$ cat src/rtl/definitions_pkg.sv
// Shared types and constants for the UART receive path.
package definitions_pkg;

    typedef enum logic [1:0] {
        IDLE  = 2'd0,
        START = 2'd1,
        DATA  = 2'd2,
        STOP  = 2'd3
    } rx_state_t;

    localparam int OVERSAMPLE = 16;
    localparam int DATA_BITS  = 8;
    localparam int MID_TICK   = 7;

endpackage

$ cat src/rtl/kennedy_uart_rx.sv
// 8N1 UART receiver on a 16x oversample tick; emits done/err pulses per frame.
// Handshake: done and err are single-cycle, mutually exclusive strobes; out is valid while done is high and held afterwards.
module kennedy_uart_rx #(
    parameter int OVERSAMPLE = definitions_pkg::OVERSAMPLE,
    parameter int DATA_BITS  = definitions_pkg::DATA_BITS
) (
    input  logic                       clk,
    input  logic                       rstN,
    input  logic                       rx_enabled,
    input  logic                       in,
    input  logic                       s_tick,
    output logic                       busy,
    output logic                       done,
    output logic                       err,
    output logic [DATA_BITS-1:0]       out,
    output definitions_pkg::rx_state_t state
);

    import definitions_pkg::*;

    localparam int TW = $clog2(OVERSAMPLE);
    localparam int BW = $clog2(DATA_BITS);
    localparam logic [TW-1:0] TICK_LAST = TW'(OVERSAMPLE - 1);
    localparam logic [TW-1:0] TICK_MID  = TW'(OVERSAMPLE / 2 - 1);
    localparam logic [BW-1:0] BIT_LAST  = BW'(DATA_BITS - 1);

    rx_state_t            state_q, state_d;
    logic [TW-1:0]        tick_q, tick_d;
    logic [BW-1:0]        bit_q, bit_d;
    logic [DATA_BITS-1:0] shift_q, shift_d;
    logic [DATA_BITS-1:0] out_q, out_d;
    logic                 done_q, done_d;
    logic                 err_q, err_d;

    always_ff @(posedge clk or negedge rstN) begin
        if (!rstN) begin
            state_q <= IDLE;
            tick_q  <= '0;
            bit_q   <= '0;
            shift_q <= '0;
            out_q   <= '0;
            done_q  <= 1'b0;
            err_q   <= 1'b0;
        end else begin
            state_q <= state_d;
            tick_q  <= tick_d;
            bit_q   <= bit_d;
            shift_q <= shift_d;
            out_q   <= out_d;
            done_q  <= done_d;
            err_q   <= err_d;
        end
    end

    always_comb begin
        state_d = state_q;
        tick_d  = tick_q;
        bit_d   = bit_q;
        shift_d = shift_q;
        out_d   = out_q;
        done_d  = 1'b0;
        err_d   = 1'b0;
        if (!rx_enabled) begin
            state_d = IDLE;
            tick_d  = '0;
            bit_d   = '0;
        end else begin
            unique case (state_q)
                IDLE: begin
                    if (!in) begin
                        state_d = START;
                        tick_d  = '0;
                    end
                end
                START: begin
                    // A start bit that is high again at mid-bit was a glitch.
                    if (s_tick) begin
                        if (tick_q == TICK_MID) begin
                            if (!in) begin
                                state_d = DATA;
                                tick_d  = '0;
                                bit_d   = '0;
                            end else begin
                                state_d = IDLE;
                            end
                        end else begin
                            tick_d = tick_q + 1'b1;
                        end
                    end
                end
                DATA: begin
                    if (s_tick) begin
                        if (tick_q == TICK_LAST) begin
                            shift_d = {in, shift_q[DATA_BITS-1:1]};
                            tick_d  = '0;
                            if (bit_q == BIT_LAST) begin
                                state_d = STOP;
                            end else begin
                                bit_d = bit_q + 1'b1;
                            end
                        end else begin
                            tick_d = tick_q + 1'b1;
                        end
                    end
                end
                STOP: begin
                    if (s_tick) begin
                        if (tick_q == TICK_LAST) begin
                            state_d = IDLE;
                            tick_d  = '0;
                            if (in) begin
                                out_d  = shift_q;
                                done_d = 1'b1;
                            end else begin
                                err_d = 1'b1;
                            end
                        end else begin
                            tick_d = tick_q + 1'b1;
                        end
                    end
                end
                default: state_d = IDLE;
            endcase
        end
    end

    assign busy  = (state_q != IDLE);
    assign done  = done_q;
    assign err   = err_q;
    assign out   = out_q;
    assign state = state_q;

endmodule

$ cat config.mk
export PLATFORM = asap7
export DESIGN_NAME = kennedy_uart_rx
export DESIGN_NICKNAME = d
export VERILOG_FILES = /design/src/rtl/definitions_pkg.sv /design/src/rtl/kennedy_uart_rx.sv
export SDC_FILE = /design/constraint.sdc
export NUM_CORES = 1
export LEC_CHECK = 0
export BUFFER_PORTS_ARGS = -buffer_cell BUFx2_ASAP7_75t_R
export CAP_MARGIN = 20
export CELL_PAD_IN_SITES_DETAIL_PLACEMENT = 0
export CELL_PAD_IN_SITES_GLOBAL_PLACEMENT = 1
export CORE_MARGIN = 1.5
export CORE_UTILIZATION = 35
export CORNER = BC
export DETAILED_ROUTE_END_ITERATION = 10
export PLACE_DENSITY = 0.74
export SYNTH_ARGS = -nofsm -noshare
export SYNTH_HDL_FRONTEND = slang
export SYNTH_SLANG_ARGS = --single-unit
$ cat constraint.sdc
# times in ps, capacitances in fF
create_clock -name clk -period 310 [get_ports clk]
set_input_delay 62 -clock clk [delete_from_list [all_inputs] [get_ports clk]]
set_output_delay 62 -clock clk [all_outputs]
set_load 1 [all_outputs]
### Word level (Yosys, flattened, before mapping)

Index checks and enable logic that the tools add are counted.

* muxes and demuxes: 36
* add/subtract/negate cells: 2
* eq/ne operators: 18
* reduce and logical (&&, ||, !) cells: 8

Operators with widths (number)
* != test 3 bit (second input constant): 10
* two-way mux 4 bit: 6
* two-way mux 3 bit: 7
* two-way mux 2 bit: 10
* one-hot mux 4 bit (3 select lines): 1
* two-way mux 1 bit: 10
* one-hot mux 2 bit (4 select lines): 1
* AND reduction 8 bit: 1
* AND reduction 7 bit: 1
* one-hot mux 3 bit (2 select lines): 1
* AND reduction 5 bit: 1
* adder 4 x 1 -> 4 bit (second input constant): 1
* equality test 2 bit (second input constant): 2
* equality test 4 x 3 -> 1 bit (second input constant): 1
* equality test 4 bit (second input constant): 1
* AND reduction 4 bit: 1
* adder 3 x 1 -> 3 bit (second input constant): 1
* equality test 3 bit (second input constant): 1
* != test 3 x 1 -> 1 bit (second input constant): 1
* != test 3 x 2 -> 1 bit (second input constant): 1
* equality test 2 x 1 -> 1 bit (second input constant): 1
* zero test 2 bit: 1
* AND reduction 2 bit: 1
* nonzero test 2 bit: 1
* OR reduction 2 bit: 1

* register bits: 27

### Longest topological paths before layout

Gate-level depths: netlist of run 1.

* depth after elaboration: 6
* gate-level depth with buffers: 7
* mapped depth without buffers: 5

### Least setup slack after synthesis of run 1

OpenSTA, ideal clock, no wires.

* path kind: input to register
* start point: in s_tick
* end point: reg out_q[0] (netlist: out[0])
* cell stages on the path: 6
* path buffers: 2
* arrival time: 184.6 ps
* path slack: 110.7 ps
* library setup time: 14.6 ps
* cells stage by stage: BUFx2 INVx1 NOR2x2 AND4x2 BUFx6f OA21x2

* longest elaborated chain between the ends: 1

RTL lines
* from (decl): line kennedy_uart_rx.sv:11 `input logic s_tick,`
* AND reduction 5 bit (no line)
* to (signal assigned): line kennedy_uart_rx.sv:49 `out_q <= out_d;`
* to (decl): line kennedy_uart_rx.sv:31 `logic [DATA_BITS-1:0] out_q, out_d;`

Every way passes these cells.
A chain may end at the register's enable or synchronous reset.

### Worst setup path in the final report of run 1

* start point: reg state_q[0] (netlist: state[0])
* end point: out busy

* longest elaborated chain between the ends: 1

RTL lines
* from (decl): line kennedy_uart_rx.sv:27 `rx_state_t state_q, state_d;`
* from (signal assigned): line kennedy_uart_rx.sv:45 `state_q <= state_d;`
* nonzero test 2 bit: line kennedy_uart_rx.sv:127 `assign busy = (state_q != IDLE);`
* to (decl): line kennedy_uart_rx.sv:12 `output logic busy,`

Every way passes these cells.

==> results.yml, run 1 <==
grt:
  use_m3: 0.0758
  use_m2: 0.103
  grt_overflow: 0
  grt_usage: 0.0420
  grt_pass1_wl_um: 629
  grt_pass1_vias: 1359
  grt_max_degree: 28
  grt_use_m4: 0.0152
  grt.busiest_layer: "M2"
synthesis:
  yosysSeqAreaShare: 0.478
  synth_seq_cells: 27
  syn_area_um2: 21.4
  yosys_warnings: 1
  avgSynthCellArea_um2: 0.140
  syn_inst: 153
  synth_cell_types: 27
cts:
  cts_root_buf: "BUFx2"
  holdBufCountCts: 0
  cts.path.max_buffers: 2
  cts_sinks: 27
  cts_resized: 0
  cts-buffers-inserted: 3
  clkSlewWorstSetupHoldPaths_ps: 35
  htreeDepth: 1
  clock_latency_ps: 38
  cts_tree: "done"
  cts_setup_buffers: 0
cells_and_area:
  final_cell_mix: "DFFASRHQNx1 (27), TIEHIx1 (27), INVx1 (24)"
  diodes: 0
  drive_above_1_share: 0.299
  fin_nets: 200
  multi_input_area_um2: 9.45
  areaGrowthSynthToFinish_pct: 18.5
  fillers: 343
  design_area_um2: 25.4
  fin_util: 0.431
  seqCellArea_um2: 10.2
sta:
  tns_ps: 0
  slew_headroom: 0.718
  worst_slew_pin_slew_ps: 90.2
  rsz0062_at_grt: "false"
  fin_crit_sh: 0.771
  clock_skew_ps: 3.49
  setup_viol: 0
  slew_violations: 0
  fin_ws_ps: 71.0
  hold_violations: 0
  period_needed_ps: 239
  clock.fmax_mhz: 4180
power_and_ir_drop:
  ir_drop_mv: 2.05
  power_density_nw_per_um2: 7970
  power_frac_comb: 0.172
  p_seq_frac: 0.453
  p_int_mw: 0.136
  leakage_nw: 12.5
  switching_share: 0.326
  p_switching_mw: 0.0658
  clockPowerShare: 0.375
detailed_routing:
  num_vias: 1494
  wl_m3_um: 172
  drt-m2-wl_um: 161
  route.detailed.drc: 0
  totalWireLength_um: 376
  dr.pass1.iters: 3
  via_per_inst: 5.98
  dr.first_iter.drc_count: 42
  postRouteAntennaNets: 0
  dr_wl_m4_um: 33
  wl_per_cell_um: 1.50
worst_setup_path:
  cp.depth: 2
  crit_path_end_kind: "primary output"
  crit_chain: "NAND2x1 -> BUFx2"
  worst-path-buf-inv: 1
  start_kind: "flop"
  rr_worst_depth: 5
  worstPathRequired_ps: 248
  critPathMaxStageDelay_ps: 75
  crit_family: "flip-flops"
  cp_max_fo: 11
  worst-setup-path-type: "flop to primary output"
  cp.arrival_ps: 177
  r2r_start: "state[1]"
  startpoint: "state[0]"
  crit_slowest_cell: "DFFASRHQNx1"
placement:
  gp_congestion: 0.531
  io_buffer_count: 17
  place_ws_ps: 85.5
  dp_hpwl_um: 274
  placed_cell_area_um2: 24.9
die:
  ios: 18
  die_area_um2: 117
  die_h_um: 10.8
  start_util: 0.364
  core_area_um2: 58.8
  rows: 28
  fp.dieW_um: 10.8
outcome:
  status: "complete, no violations"
flow_run:
  drv_cap: 0
hold_path:
  min-delay-path-class: "primary input to asynchronous set/reset pin"
-- sequential cells by signal, summed over array words and instances, names as in the netlist --
signal   cells
err          1
bit_q        3
state        2
out          8
shift_q      8
done         1
tick_q       4
-- layer usage --
metal  vias up  part of all wire
M2         835              0.43
M6           0                 0
M5           0             0.021
M1         577                 -
M4          13             0.088
M7           -                 0
M3          69              0.46
-- synth_stat cells --
cell	n	share of area
INVx1	24	0.049
OR4x2	1	0.0054
OA21x2	17	0.081
TIEHIx1	1	0.0020
AO21x1	10	0.041
NOR2x2	1	0.0068
OR4x1	2	0.0095
AND3x1	8	0.033
NAND2x1	12	0.049
AO32x1	3	0.016
INVx2	2	0.0054
AND4x2	2	0.011
OR2x2	1	0.0041
DFFASRHQNx1	27	0.48
OR5x1	2	0.011
OA211x2	5	0.027
BUFx6f	1	0.0068
AOI21x1	7	0.038
AND3x2	1	0.0048
AND2x2	7	0.029
NOR2x1	2	0.0082
OR3x1	4	0.016
OAI21x1	1	0.0054
NOR3x1	3	0.022
BUFx2	5	0.017
AO22x1	1	0.0061
AND5x1	3	0.016
-- cells by family after synthesis --
group | count (synthesis) | share of synthesized area
AOI/OAI and AO/OA | 44 | 0.215
buffers and inverters | 32 | 0.0783
and+or+nand+nor | 49 | 0.226
other | 1 | 0.00204
DFF | 27 | 0.478
-- final cells by class --
class                      count  share of cell area
clock buffer                   4              0.0178
sequential                    27               0.404
tap                           56              0.0644
inverter                      26              0.0460
tie                           27              0.0466
multi-input combinational     93               0.373
timing repair buffer          17              0.0489
-- path summary, 6_finish.rpt --
| path | end | slack [ps] |
|---|---|---|
| setup / recovery | busy | 71 |
| hold / removal | out[5] | 28 |
| setup reg to reg | shift_q[6] | 79 |
| hold reg to reg | shift_q[0] | 42 |
| max in group asynchronous | bit_q[1] | 255 |
| min in group clk | shift_q[0] | 42 |
-- power groups by stage --
stage,registers (mW),clock network [mW],logic (mW)
after floorplan,0.0914,0,0.0296
after global placement,0.0942,0,0.0349
after detailed placement,0.0942,0,0.0348
after CTS,0.0915,0.0781,0.0349
after global routing,0.0918,0.0807,0.0370
final,0.0915,0.0756,0.0348
-- stage by stage --
stage / hold slack, ps / cells / power, mW
2_1_floorplan: 39.6 / 179 / 0.121
3_3_place_gp: 41.5 / 246 / 0.129
3_5_place_dp: 41.4 / 246 / 0.129
4_1_cts: 31.7 / 250 / 0.204
5_1_grt: 30.3 / 250 / 0.210
6_report: 28.4 / 250 / 0.202
Power figures use the tool's default switching activity.
==> run 2: changes to the inputs <==
Clock period 310 ps to 230 ps, I/O delays scaled along.
==> results.yml, run 2 (synthesis gave the netlist of run 1 again) <==
outcome:
  status: "complete, no violations"
detailed_routing:
  postRouteAntennaNets: 0
  num_vias: 1526
  via_per_inst: 6.01
  wl_per_cell_um: 1.45
  totalWireLength_um: 369
  dr.pass1.iters: 2
  route.detailed.drc: 0
  dr.first_iter.drc_count: 38
sta:
  rsz0062_at_grt: "false"
  period_needed_ps: 212
  slew_headroom: 0.721
  slew_violations: 0
  tns_ps: 0
  fin_crit_sh: 0.920
  clock_skew_ps: 4.82
  clock.fmax_mhz: 4730
  worst_slew_pin_slew_ps: 89.3
  hold_violations: 0
  setup_viol: 0
placement:
  gp_congestion: 0.528
  dp_hpwl_um: 271
  io_buffer_count: 17
die:
  start_util: 0.364
  die_area_um2: 117
  rows: 28
  die_h_um: 10.8
  ios: 18
  fp.dieW_um: 10.8
  core_area_um2: 58.8
cts:
  clkSlewWorstSetupHoldPaths_ps: 40
  cts_tree: "done"
  cts.path.max_buffers: 2
  cts_setup_buffers: 0
  cts_resized: 0
  cts-buffers-inserted: 3
  holdBufCountCts: 0
  cts_sinks: 27
  clock_latency_ps: 41
  htreeDepth: 1
  cts_root_buf: "BUFx2"
worst_setup_path:
  worstPathRequired_ps: 184
  crit_path_end_kind: "primary output"
  start_kind: "flop"
  crit_slowest_cell: "DFFASRHQNx1"
  cp_max_fo: 9
  cp.arrival_ps: 166
  worst-setup-path-type: "flop to primary output"
  crit_chain: "BUFx3 -> NAND2x1 -> BUFx2"
  critPathMaxStageDelay_ps: 56
hold_path:
  min-delay-path-class: "primary input to asynchronous set/reset pin"
power_and_ir_drop:
  power_density_nw_per_um2: 9990
  power_mw: 0.255
  leakage_nw: 12.9
  ir_drop_mv: 2.64
cells_and_area:
  drive_above_1_share: 0.313
  fillers: 312
  diodes: 0
  final_cell_mix: "DFFASRHQNx1 (27), TIEHIx1 (27), INVx1 (24)"
  fin_nets: 204
  areaGrowthSynthToFinish_pct: 19.5
grt:
  grt_max_degree: 28
  grt_pass1_wl_um: 624
  grt_pass1_vias: 1401
  grt_overflow: 0
  grt_usage: 0.0416
flow_run:
  drv_cap: 0
[run 2: cell count changes in the layout (fill, tap and decap cells not counted)]
cell,previous run,this run
BUFx3,0,4
BUFx12,1,0
INVx5,0,1
[run 2: worst paths after layout]
kind | from | end | slack, ps | cells after the start
setup / recovery | state[0] | busy | 18 | 3
hold / removal | rstN | out[5] | 11 | 1
setup reg to reg | tick_q[0] | out[2] | 27 | 4
hold reg to reg | shift_q[0] | shift_q[0] | 42 | 1
max in group asynchronous | rstN | state[0] | 193 | 1
min in group clk | in | done | 22 | 2
[run 2: final cells by class]
type / count / area, um^2 / area share
multi-input combinational: 93 / 9.45 / 0.369
sequential: 27 / 10.2 / 0.400
tap: 56 / 1.63 / 0.0639
timing repair buffer: 21 / 1.59 / 0.0621
clock buffer: 3 / 0.219 / 0.00855
inverter: 26 / 1.17 / 0.0456
tie: 27 / 1.18 / 0.0462
clock inverter: 1 / 0.102 / 0.00399
[run 2: per-stage QoR]
step                area (um^2)  worst slack [ps]   util  hold WS, ps  instances
global placement           25.3              33.8  0.430         41.3        250
detailed placement         25.3              33.7  0.430         41.2        250
global route               25.6              11.1  0.435         12.7        254
floorplan                  22.5              31.2      -         29.1        179
CTS                        25.6              18.8  0.435         13.1        254
finish                     25.6              18.4  0.435         10.7        254
[run 2: critical path: cells and delay by family (launching register included)]
kind	cells	cell delay, ps
DFF	1	56
buffers and inverters	2	44
and+or+nand+nor	1	24
[run 2: where the power goes]
group          switching [mW]  total [mW]  leakage [nW]  internal, mW
combinational          0.0311      0.0516          9.75        0.0206
clock                  0.0614      0.0837         0.212        0.0223
sequential            0.00341       0.120          2.94         0.117
[run 2: metal layers]
layer | up-vias | share of wire | wire [um] | GRT usage
M7 | - | 0 | 0 | 0
M6 | 0 | 0 | 0 | 0
M5 | 0 | 0.027 | 10 | 0.0147
M4 | 12 | 0.054 | 20 | 0.0142
M3 | 59 | 0.47 | 173 | 0.0777
M2 | 870 | 0.45 | 165 | 0.0965
M1 | 585 | - | - | -
